**src/rtl/flop_seq.sv**
```systemverilog
// Purpose: sequences active-low clear/set strobes into an external flop bank, with optional readback compare.
// Latency: 3 cycles acceptance-to-ack with readback, 2 without; INIT holds the bank cleared INIT_CYCLES cycles after reset.
// Backpressure: req is only accepted in IDLE (busy=0); a held req restarts on the first IDLE cycle after DONE.
// Build option: define FLOP_SEQ_READBACK_EN to include the CHECK state, match compare and sticky err.
module flop_seq #(
   parameter int WIDTH       = 8,
   parameter int INIT_CYCLES = 4
) (
   input  logic             clk,
   input  logic             rst,
   input  logic             req,
   input  logic [WIDTH-1:0] val,
   input  logic [WIDTH-1:0] mask,
   input  logic [WIDTH-1:0] q,
   output logic [WIDTH-1:0] clr_n,
   output logic [WIDTH-1:0] set_n,
   output logic             busy,
   output logic             ack,
   output logic             match,
   output logic             err
);

   localparam logic [2:0] S_INIT  = 3'd0;
   localparam logic [2:0] S_IDLE  = 3'd1;
   localparam logic [2:0] S_DRIVE = 3'd2;
`ifdef FLOP_SEQ_READBACK_EN
   localparam logic [2:0] S_CHECK = 3'd3;
`endif
   localparam logic [2:0] S_DONE  = 3'd4;

   // Terminal INIT count: the transition to IDLE happens on the INIT_CYCLES-th edge after release.
   localparam logic [7:0] INIT_LAST = 8'(INIT_CYCLES - 1);

   // INIT_CYCLES outside 1..255 cannot be represented by the 8-bit counter.
   if (INIT_CYCLES < 1 || INIT_CYCLES > 255) begin : g_bad_init
      $error("flop_seq: INIT_CYCLES must be in 1..255");
   end

   logic [2:0] state;
   logic [2:0] state_nxt;
   logic [7:0] cnt;

   // Next-state decode; DRIVE, CHECK and DONE are single-cycle states.
   always_comb begin
      state_nxt = state;
      case (state)
         S_INIT:  if (cnt == INIT_LAST) state_nxt = S_IDLE;
         S_IDLE:  if (req) state_nxt = S_DRIVE;
`ifdef FLOP_SEQ_READBACK_EN
         S_DRIVE: state_nxt = S_CHECK;
         S_CHECK: state_nxt = S_DONE;
`else
         S_DRIVE: state_nxt = S_DONE;
`endif
         S_DONE:  state_nxt = S_IDLE;
         default: state_nxt = S_INIT;
      endcase
   end

   // State register; reset parks the machine in INIT.
   always_ff @(posedge clk or posedge rst) begin
      if (rst) begin
         state <= S_INIT;
      end else begin
         state <= state_nxt;
      end
   end

   // INIT cycle counter; starts counting on the first edge after reset release.
   always_ff @(posedge clk or posedge rst) begin
      if (rst) begin
         cnt <= 8'd0;
      end else if (state == S_INIT && state_nxt == S_INIT) begin
         cnt <= cnt + 8'd1;
      end
   end

   // Registered strobes and status, decoded from the state being entered so they line up with it.
   // DRIVE is only entered from IDLE on acceptance, so val/mask here are the accepted values;
   // mask&val and mask&~val are disjoint, so a bit never sees clr_n and set_n low together.
   always_ff @(posedge clk or posedge rst) begin
      if (rst) begin
         clr_n <= '0;
         set_n <= '1;
         busy  <= 1'b1;
         ack   <= 1'b0;
      end else begin
         clr_n <= '1;
         set_n <= '1;
         busy  <= 1'b1;
         ack   <= 1'b0;
         case (state_nxt)
            S_INIT:  clr_n <= '0;
            S_IDLE:  busy  <= 1'b0;
            S_DRIVE: begin
               set_n <= ~(mask & val);
               clr_n <= ~(mask & ~val);
            end
            S_DONE:  ack   <= 1'b1;
            default: ;
         endcase
      end
   end

`ifdef FLOP_SEQ_READBACK_EN
   logic [WIDTH-1:0] val_l;
   logic [WIDTH-1:0] mask_l;
   logic             cmp_ok;

   // Capture the accepted pattern so later input changes cannot disturb the readback compare.
   always_ff @(posedge clk or posedge rst) begin
      if (rst) begin
         val_l  <= '0;
         mask_l <= '0;
      end else if (state == S_IDLE && req) begin
         val_l  <= val;
         mask_l <= mask;
      end
   end

   // Only masked bits take part; an all-zero mask always compares equal.
   assign cmp_ok = ((q & mask_l) == (val_l & mask_l));

   // Readback result lands at the end of CHECK, so it is visible together with ack in DONE.
   always_ff @(posedge clk or posedge rst) begin
      if (rst) begin
         match <= 1'b0;
         err   <= 1'b0;
      end else if (state == S_CHECK) begin
         match <= cmp_ok;
         if (!cmp_ok) begin
            err <= 1'b1;
         end
      end
   end
`else
   logic unused_q;

   // Without readback the bank is never sampled.
   assign unused_q = ^q;

   // No compare is possible, so every completed operation reports a match and err never sets.
   always_ff @(posedge clk or posedge rst) begin
      if (rst) begin
         match <= 1'b0;
         err   <= 1'b0;
      end else if (state == S_DRIVE) begin
         match <= 1'b1;
      end
   end
`endif

endmodule

```
**config.mk**
```make
export PLATFORM = ihp-sg13g2
export DESIGN_NAME = flop_seq
export DESIGN_NICKNAME = d
export VERILOG_FILES = /design/src/rtl/flop_seq.sv
export SDC_FILE = /design/constraint.sdc
export NUM_CORES = 1
export LEC_CHECK = 0
export BUFFER_PORTS_ARGS = -buffer_cell sg13g2_buf_2
export CORE_MARGIN = 22
export CORE_UTILIZATION = 37
export CTS_BUF_LIST = sg13g2_buf_4
export DETAILED_ROUTE_END_ITERATION = 8
export PLACE_DENSITY = 0.59
export SETUP_SLACK_MARGIN = 0.02
export SLEW_MARGIN = 20
export SYNTH_ARGS = -nofsm -noshare
export SYNTH_HDL_FRONTEND = slang
export SYNTH_SLANG_ARGS = --single-unit
```
**constraint.sdc**
```tcl
create_clock -name clk -period 2.8 [get_ports clk]
set_clock_uncertainty 0.2 [all_clocks]
set_input_delay 0.14 -clock clk [delete_from_list [all_inputs] [get_ports clk]]
set_output_delay 0.14 -clock clk [all_outputs]
set_load 0.01 [all_outputs]
```
== Word level (Yosys, flattened, before mapping) ==
Index checks and enable logic that the tools add are counted.
W data, S select, Z words.

* Register bits after elaboration: 30
* Input port bits: 27
* Output and inout port bits: 20
* Logic and storage cells: 30

* $add $sub $neg: 1
* Equality and inequality tests: 7
* Multiplexer cells: 7
* Bitwise operators: 5
* Reduce and logical (&&, ||, !) cells: 3

{| class="wikitable"
|+ Operator list
! operator !! count
|-
| $not A8 Y8 || 3
|-
| $and A8 B8 Y8 || 2
|-
| $pmux W8 S2 || 1
|-
| $pmux W3 S4 || 1
|-
| $add A8 B1 Y8 const B || 1
|-
| $eq A8 B2 Y1 const B || 1
|-
| $mux W8 || 1
|-
| $eq A3 B1 Y1 const B || 2
|-
| $eq A3 B2 Y1 const B || 2
|-
| $eq A3 B3 Y1 const B || 2
|-
| $logic_not A3 Y1 || 2
|-
| $mux W3 || 2
|-
| $mux W1 || 2
|-
| $logic_and A1 B1 Y1 || 1
|}

== Longest topological paths before layout ==
Gate-level depths: netlist of run 1.

* Word-level depth: 5
* Depth in mapped cells: 5
* Mapped depth without buffers: 4

== Worst setup path after synthesis of run 1 ==
Ideal clock, no wire load.

* Path type: register -> register
* From: register cnt[2]
* To: register clr_n[0]
* Library setup time: 0.121 ns
* Data arrival time: 0.801 ns
* Data required time: 2.479 ns
* Setup slack: 1.678 ns
* Stages on the path, launching flop included: 6
* Path buffers: 1
* Period minus slack after synthesis: 1.122 ns
* Cells stage by stage: dfrbpq_1 or4_1 nor4_2 o21ai_1 buf_4 a21oi_2

* Word-level cells in the longest chain between the ends: 5
* Elaborated cells on any way between the ends: 6
* Classes of those cells: eq/ne (2); mux (3); reduce/logical (1)

{| class="wikitable"
|+ Ends and longest elaborated chain
! item !! RTL line !! RTL
|-
| start, declared || 41 || <nowiki>logic [7:0] cnt;</nowiki>
|-
| start signal, assigned || 74 || <nowiki>cnt <= cnt + 8'd1;</nowiki>
|-
| $eq A8 B2 Y1 (*) || 47 || <nowiki>S_INIT: if (cnt == INIT_LAST) state_nxt = S_IDLE;</nowiki>
|-
| $mux W3 (*) || 47 ||
|-
| $pmux W3 S4 (*) || 46 || <nowiki>case (state)</nowiki>
|-
| $eq A3 B2 Y1 / $logic_not A3 Y1 (equally long branches) || 92 || <nowiki>case (state_nxt)</nowiki>
|-
| $pmux W8 S2 (*) || 92 ||
|-
| end signal, assigned || 97 || <nowiki>clr_n <= ~(mask & ~val);</nowiki>
|-
| end, declared || 15 || <nowiki>output logic [WIDTH-1:0] clr_n,</nowiki>
|}

Every way passes the cells marked *; elsewhere a longest branch is shown, timed or not.
A chain may end at the register's enable or synchronous reset.

== Worst setup path after layout of run 1 ==
* From: input port req
* To: register set_n[7]

* Word-level cells in the longest chain between the ends: 4

{| class="wikitable"
|+ Ends and longest elaborated chain
! item !! RTL line !! RTL
|-
| start, declared || 11 || <nowiki>input logic req,</nowiki>
|-
| $mux W3 || 48 || <nowiki>S_IDLE: if (req) state_nxt = S_DRIVE;</nowiki>
|-
| $pmux W3 S4 || 46 ||
|-
| $eq A3 B2 Y1 || 92 ||
|-
| $mux W8 || 92 ||
|-
| end signal, assigned || 96 || <nowiki>set_n <= ~(mask & val);</nowiki>
|-
| end, declared || 16 || <nowiki>output logic [WIDTH-1:0] set_n,</nowiki>
|}

Every way passes these cells.

==> results of run 1 <==
==> per-layer routing <==
metal | GRT usage, % | up-vias | part of all wire, %
Metal2 | 11.55 | 408 | 59
Metal1 | - | 515 | -
Metal3 | 6.134 | 8 | 40
Metal4 | 0 | 0 | 0.68
Metal5 | 0 | - | 0
==> worst paths after layout <==
kind / slack [ps] / to
worst max register to register: 1010 / set_n[7]$_DFF_PP1_
worst min register to register: 100 / cnt[7]$_DFFE_PP0P_
min in group clk: 100 / cnt[7]$_DFFE_PP0P_
max in group asynchronous: 1670 / ack$_DFF_PP0_
worst min-delay path: 9 / set_n[1]$_DFF_PP1_
worst max-delay path: 950 / set_n[7]$_DFF_PP1_
==> critical path: cells and delay by family <==
kind | cells | cell delay (ps)
buf+inv | 6 | 1280
simple gates | 2 | 330
==> power by group <==
| part | switching, mW | internal, mW |
|---|---|---|
| Sequential | 0.0574 | 0.746 |
| Combinational | 0.144 | 0.154 |
| Clock | 0.0972 | 0.120 |
| Total | 0.299 | 1.02 |
==> per-stage QoR <==
step	area [um2]	instances
after floorplan	2237	104
after global placement	2571	144
after detailed placement	2571	144
after CTS	3126	181
after global routing	3126	181
final	3126	181
==> cells in the final DEF (no fill, tap or decap), types with 5 or more instances in the layout <==
| master | count |
|---|---|
| dfrbpq_1 | 29 |
| buf_4 | 9 |
| a21oi_2 | 8 |
| buf_2 | 37 |
| buf_1 | 6 |
| and3_1 | 8 |
| xnor2_1 | 5 |
| nor2b_1 | 8 |
| dlygate4sd3_1 | 25 |
| inv_1 | 17 |
==> cell families (layout without fill, tap and decap cells) <==
group | after synthesis | after routing | synth area share (%)
compound gates | 14 | 14 | 8.029
xor+xnor | 7 | 7 | 4.542
buf+inv | 18 | 95 | 5.758
flops | 29 | 29 | 63.50
other cells | 1 | 1 | 0.3244
simple gates | 35 | 35 | 17.84
==> state kept, by name, summed over array words and instances (netlist names) <==
signal and flops:
clr_n 8, busy 1, set_n 8, ack 1
cnt 8, state 2, match 1
==> final cells by class <==
type / instances / area [um2] / area share [%]
inverter: 15 / 83.46 / 2.670
multi-input combinational: 56 / 680.4 / 21.76
sequential: 29 / 1421 / 45.44
tie: 1 / 7.258 / 0.2322
clock inverter: 3 / 16.33 / 0.5223
timing repair buffer: 68 / 787.5 / 25.19
clock buffer: 9 / 130.6 / 4.179
==> what timing repair did <==
item,CTS,global route
setup buffers,0,0
hold endpoints to repair,19,0
hold buffers,25,0
==> reports/summary.txt, run 1 <==
Crit path cell chain: dlygate4sd3_1 -> buf_2 -> inv_1 -> nor4_2 -> buf_1 -> buf_1 -> and3_1 -> dlygate4sd3_1
DR WL Metal3: 1714 um
Fillers: 317
Die area: 0.01483 mm2
CP Launch Point: req
Clk buf depth: 2
Synth top area share: 63.50%
Outcome: completed
Placeable Area: 0.005842 mm2
Die height: 121.8 um
Max-cap viol count: 0
Fmax: 539.9 MHz
Clock root buffer: buf_4
Cell count after synthesis: 104
Final hold vios: 0
Critical Path AT: 1740 ps
Die X-Extent: 121.8 um
Final Critical Period: 1852 ps
Slowest-stage cell, CP: dlygate4sd3_1
Grt ovf: 0
PwrDens: 422.2 mW/mm2
Via count: 931
CTS Sinks: 29
Largest net degree at the start of global routing: 9
Detailed Routing Iterations Pass 1: 4
DRT Metal2 WL: 2505 um
Worst-path clk slew: 40 ps
Post-DRT Antenna Nets: 0
Final nets: 207
Dominant cells by area after synthesis: dfrbpq_1, a21oi_2, and3_1, inv_1, nor2b_1
Final Cycle Share: 66.15%
Pre-CTS WS: 1281 ps
Tightest Pin Transition: 700.4 ps
DRC Markers: 0
Worst slew margin relative to its limit: 72.07%
Metal4 routed WL: 29 um
Distinct cells, synth: 28
Worst reg2reg startpoint: state[0]$_DFF_PP0_
Setup Crit Path Kind: in2reg
Vias in the first global route: 971
Hold_ws: 8.539 ps
Final WL: 4248 um
Initial antenna violation count: 0
Post-CTS sizing: 0
Unrepaired setup endpoints after global routing: no
Initial Util: 38.29%
Avg Inst Size Synth: 21.51 um2
Post-synthesis sequential area ratio: 63.50%
Cell depth of the worst flop-to-flop path: 6
Wire length per cell: 23.47 um
Worst path max stage delay: 370 ps
CTS H-tree lvls: 3
Slew Limit Fails: 0
Final Util: 53.51%
Most frequent cells after synthesis: dfrbpq_1, inv_1, a21oi_2, and3_1, nor2b_1
Initial drt markers: 45
WP data required: 2690 ps
Total GRT Usage: 4.242%
Most frequent cell after synthesis: dfrbpq_1
Synth Register Bits: 29
Ys flop type: dfrbpq_1
Area of the mapped netlist: 0.002237 mm2
Ant diodes: 0
Peak VDD IR: 4.675 mV
Pleak: 193.6 nW
Syn_nets: 131
Setup crit end kind: register
FP Rows: 20
RD Place Congestion: 0.5167
Synth warnings: 1
Max-fanout violation count: 0
Drt via density: 5.144
Hold Path Class: in2async
First-pass GRT wire length: 6357 um
Port bufs: 37
Final worst slack: 947.8 ps
Synth-to-Final Area Change: 39.74%
Ports: 47
Final Setup Violations: 0
Fraction of layout cells with a size suffix above 1: 33.15%
TritonCTS clock tree: built
Setup TNS: 0 ps
Clock Latency Late Sink: 210 ps
Detailed placement HPWL: 2974 um
Power, Total: 1.320 mW
CP max FO: 8
Leading area contributor after synthesis: dfrbpq_1
Total CTS buffers: 9
Worst setup SP type: input pin
# Taps: 0
No activity file was read; power rests on OpenSTA's default activity.
==> run 2: changes to the inputs <==
- clock period: 2.8 -> 1.9 ns (I/O delays scaled with it)
==> reports/summary.txt, run 2 (synthesis results as in run 1) <==
Final nets: 210
Final WL: 4017 um
Outcome: completed
Die area: 0.01483 mm2
Ant diodes: 0
Commonest non-fill, non-tap cells in the layout: buf_2, dfrbpq_1, dlygate4sd3_1
Initial antenna violation count: 0
Pleak: 190.6 nW
Fraction of layout cells with a size suffix above 1: 32.61%
Max-fanout violation count: 0
DRC Markers: 0
Placeable Area: 0.005842 mm2
Dpl cells: 145
Area of the multi-input gates: 680.4 um2
CTS Hold Buffers Added: 27
Clock root buffer: buf_4
Final Critical Period: 1727 ps
Detailed Routing Iterations Pass 1: 3
Setup crit end kind: register
Metal4 usage: 0%
Die height: 121.8 um
Unrepaired setup endpoints after global routing: no
TritonCTS clock tree: built
CTS H-tree lvls: 3
Total CTS buffers: 9
Port bufs: 37
Global Route Metal3 Usage: 6.134%
WP data required: 1790 ps
Setup Crit Path Kind: reg2reg
Hold_ws: 102.8 ps
Setup TNS: 0 ps
Total GRT Usage: 4.100%
PwrDens: 614.6 mW/mm2
Worst-path clk slew: 40 ps
Peak VDD IR: 2.967 mV
Fillers: 319
Leading registers by flop count: clr_n: 8 flops, cnt: 8 flops, set_n: 8 flops
Synth-to-Final Area Change: 41.52%
Fin cells: 184
Final Setup Violations: 0
Final hold vios: 0
CP max FO: 8
Slew Limit Fails: 0
Worst slew margin relative to its limit: 89.03%
Initial drt markers: 51
Register area: 0.001421 mm2
Post-CTS sizing: 0
Die X-Extent: 121.8 um
Fmax: 579.1 MHz
Power, Total: 1.946 mW
# Taps: 0
Initial Util: 38.29%
Final Cycle Share: 90.89%
Critical Path AT: 1620 ps
Ports: 47
Most crowded layer after global routing: Metal2
Largest net degree at the start of global routing: 9
Drt via density: 4.804
Final Util: 54.19%
Via count: 884
Post-DRT Antenna Nets: 0
First-pass GRT wire length: 6134 um
Setup bufs post-CTS: 0
Worst setup SP type: register
Hold Path Class: reg2reg
Grt ovf: 0
RD Place Congestion: 0.5182
Tightest Pin Transition: 275.2 ps
Clock Latency Late Sink: 210 ps
Wire length per cell: 21.83 um
CTS Sinks: 29
FP Rows: 20
Most common cell after layout, fill and taps aside: buf_2
Max-cap viol count: 0
Metal2 usage in global routing: 10.89%
Clk buf depth: 2
Vias in the first global route: 949
==> run 2: cell types whose count changed in the layout (fill, tap and decap cells not counted) <==
cell / previous run / this run
buf_1: 6 / 7
dlygate4sd3_1: 25 / 27
==> run 2: path summary, 6_finish.rpt <==
path / cells after the start / from / slack, ps / endpoint
max: 6 / cnt[2]$_DFFE_PP0P_ / 170 / clr_n[0]$_DFF_PP0_
min: 1 / cnt[4]$_DFFE_PP0P_ / 100 / cnt[4]$_DFFE_PP0P_
max reg2reg: 6 / cnt[2]$_DFFE_PP0P_ / 170 / clr_n[0]$_DFF_PP0_
min reg2reg: 1 / cnt[4]$_DFFE_PP0P_ / 100 / cnt[4]$_DFFE_PP0P_
max in group asynchronous: 5 / rst / 630 / clr_n[2]$_DFF_PP0_
min in group asynchronous: 3 / rst / 340 / set_n[1]$_DFF_PP1_
==> run 2: report_power, final <==
group,total [mW],internal [mW],switching (mW)
clock network,0.315,0.177,0.137
logic,0.451,0.238,0.213
registers,1.18,1.10,0.0806
==> run 2: cell type report <==
cell class	count	share of cell area (%)
Multi-Input combinational cell	56	21.49
Timing Repair Buffer	71	26.13
Inverter	15	2.636
Clock inverter	3	0.5158
Sequential cell	29	44.87
Tie cell	1	0.2292
Clock buffer	9	4.126
==> run 2: stage by stage <==
step	setup WS, ps	cell area (um2)
floorplan	777.8	2237
CTS	163.5	3166
global placement	551.0	2578
detailed placement	540.5	2578
global route	65.04	3166
finish	173.1	3166
==> run 2: worst max-delay path, cell delays in order (launching register included) <==
cell           delay [ps]
dfrbpq_1              210
or4_1                 220
nor4_2                200
o21ai_1                90
buf_1                 210
a21oi_2                90
dlygate4sd3_1         380
==> run 2: routing by layer <==
| layer | wire length, um | vias up |
|---|---|---|
| Metal2 | 2388 | 363 |
| Metal1 | - | 519 |
| Metal5 | 0 | - |
| Metal4 | 2 | 0 |
| Metal3 | 1625 | 2 |
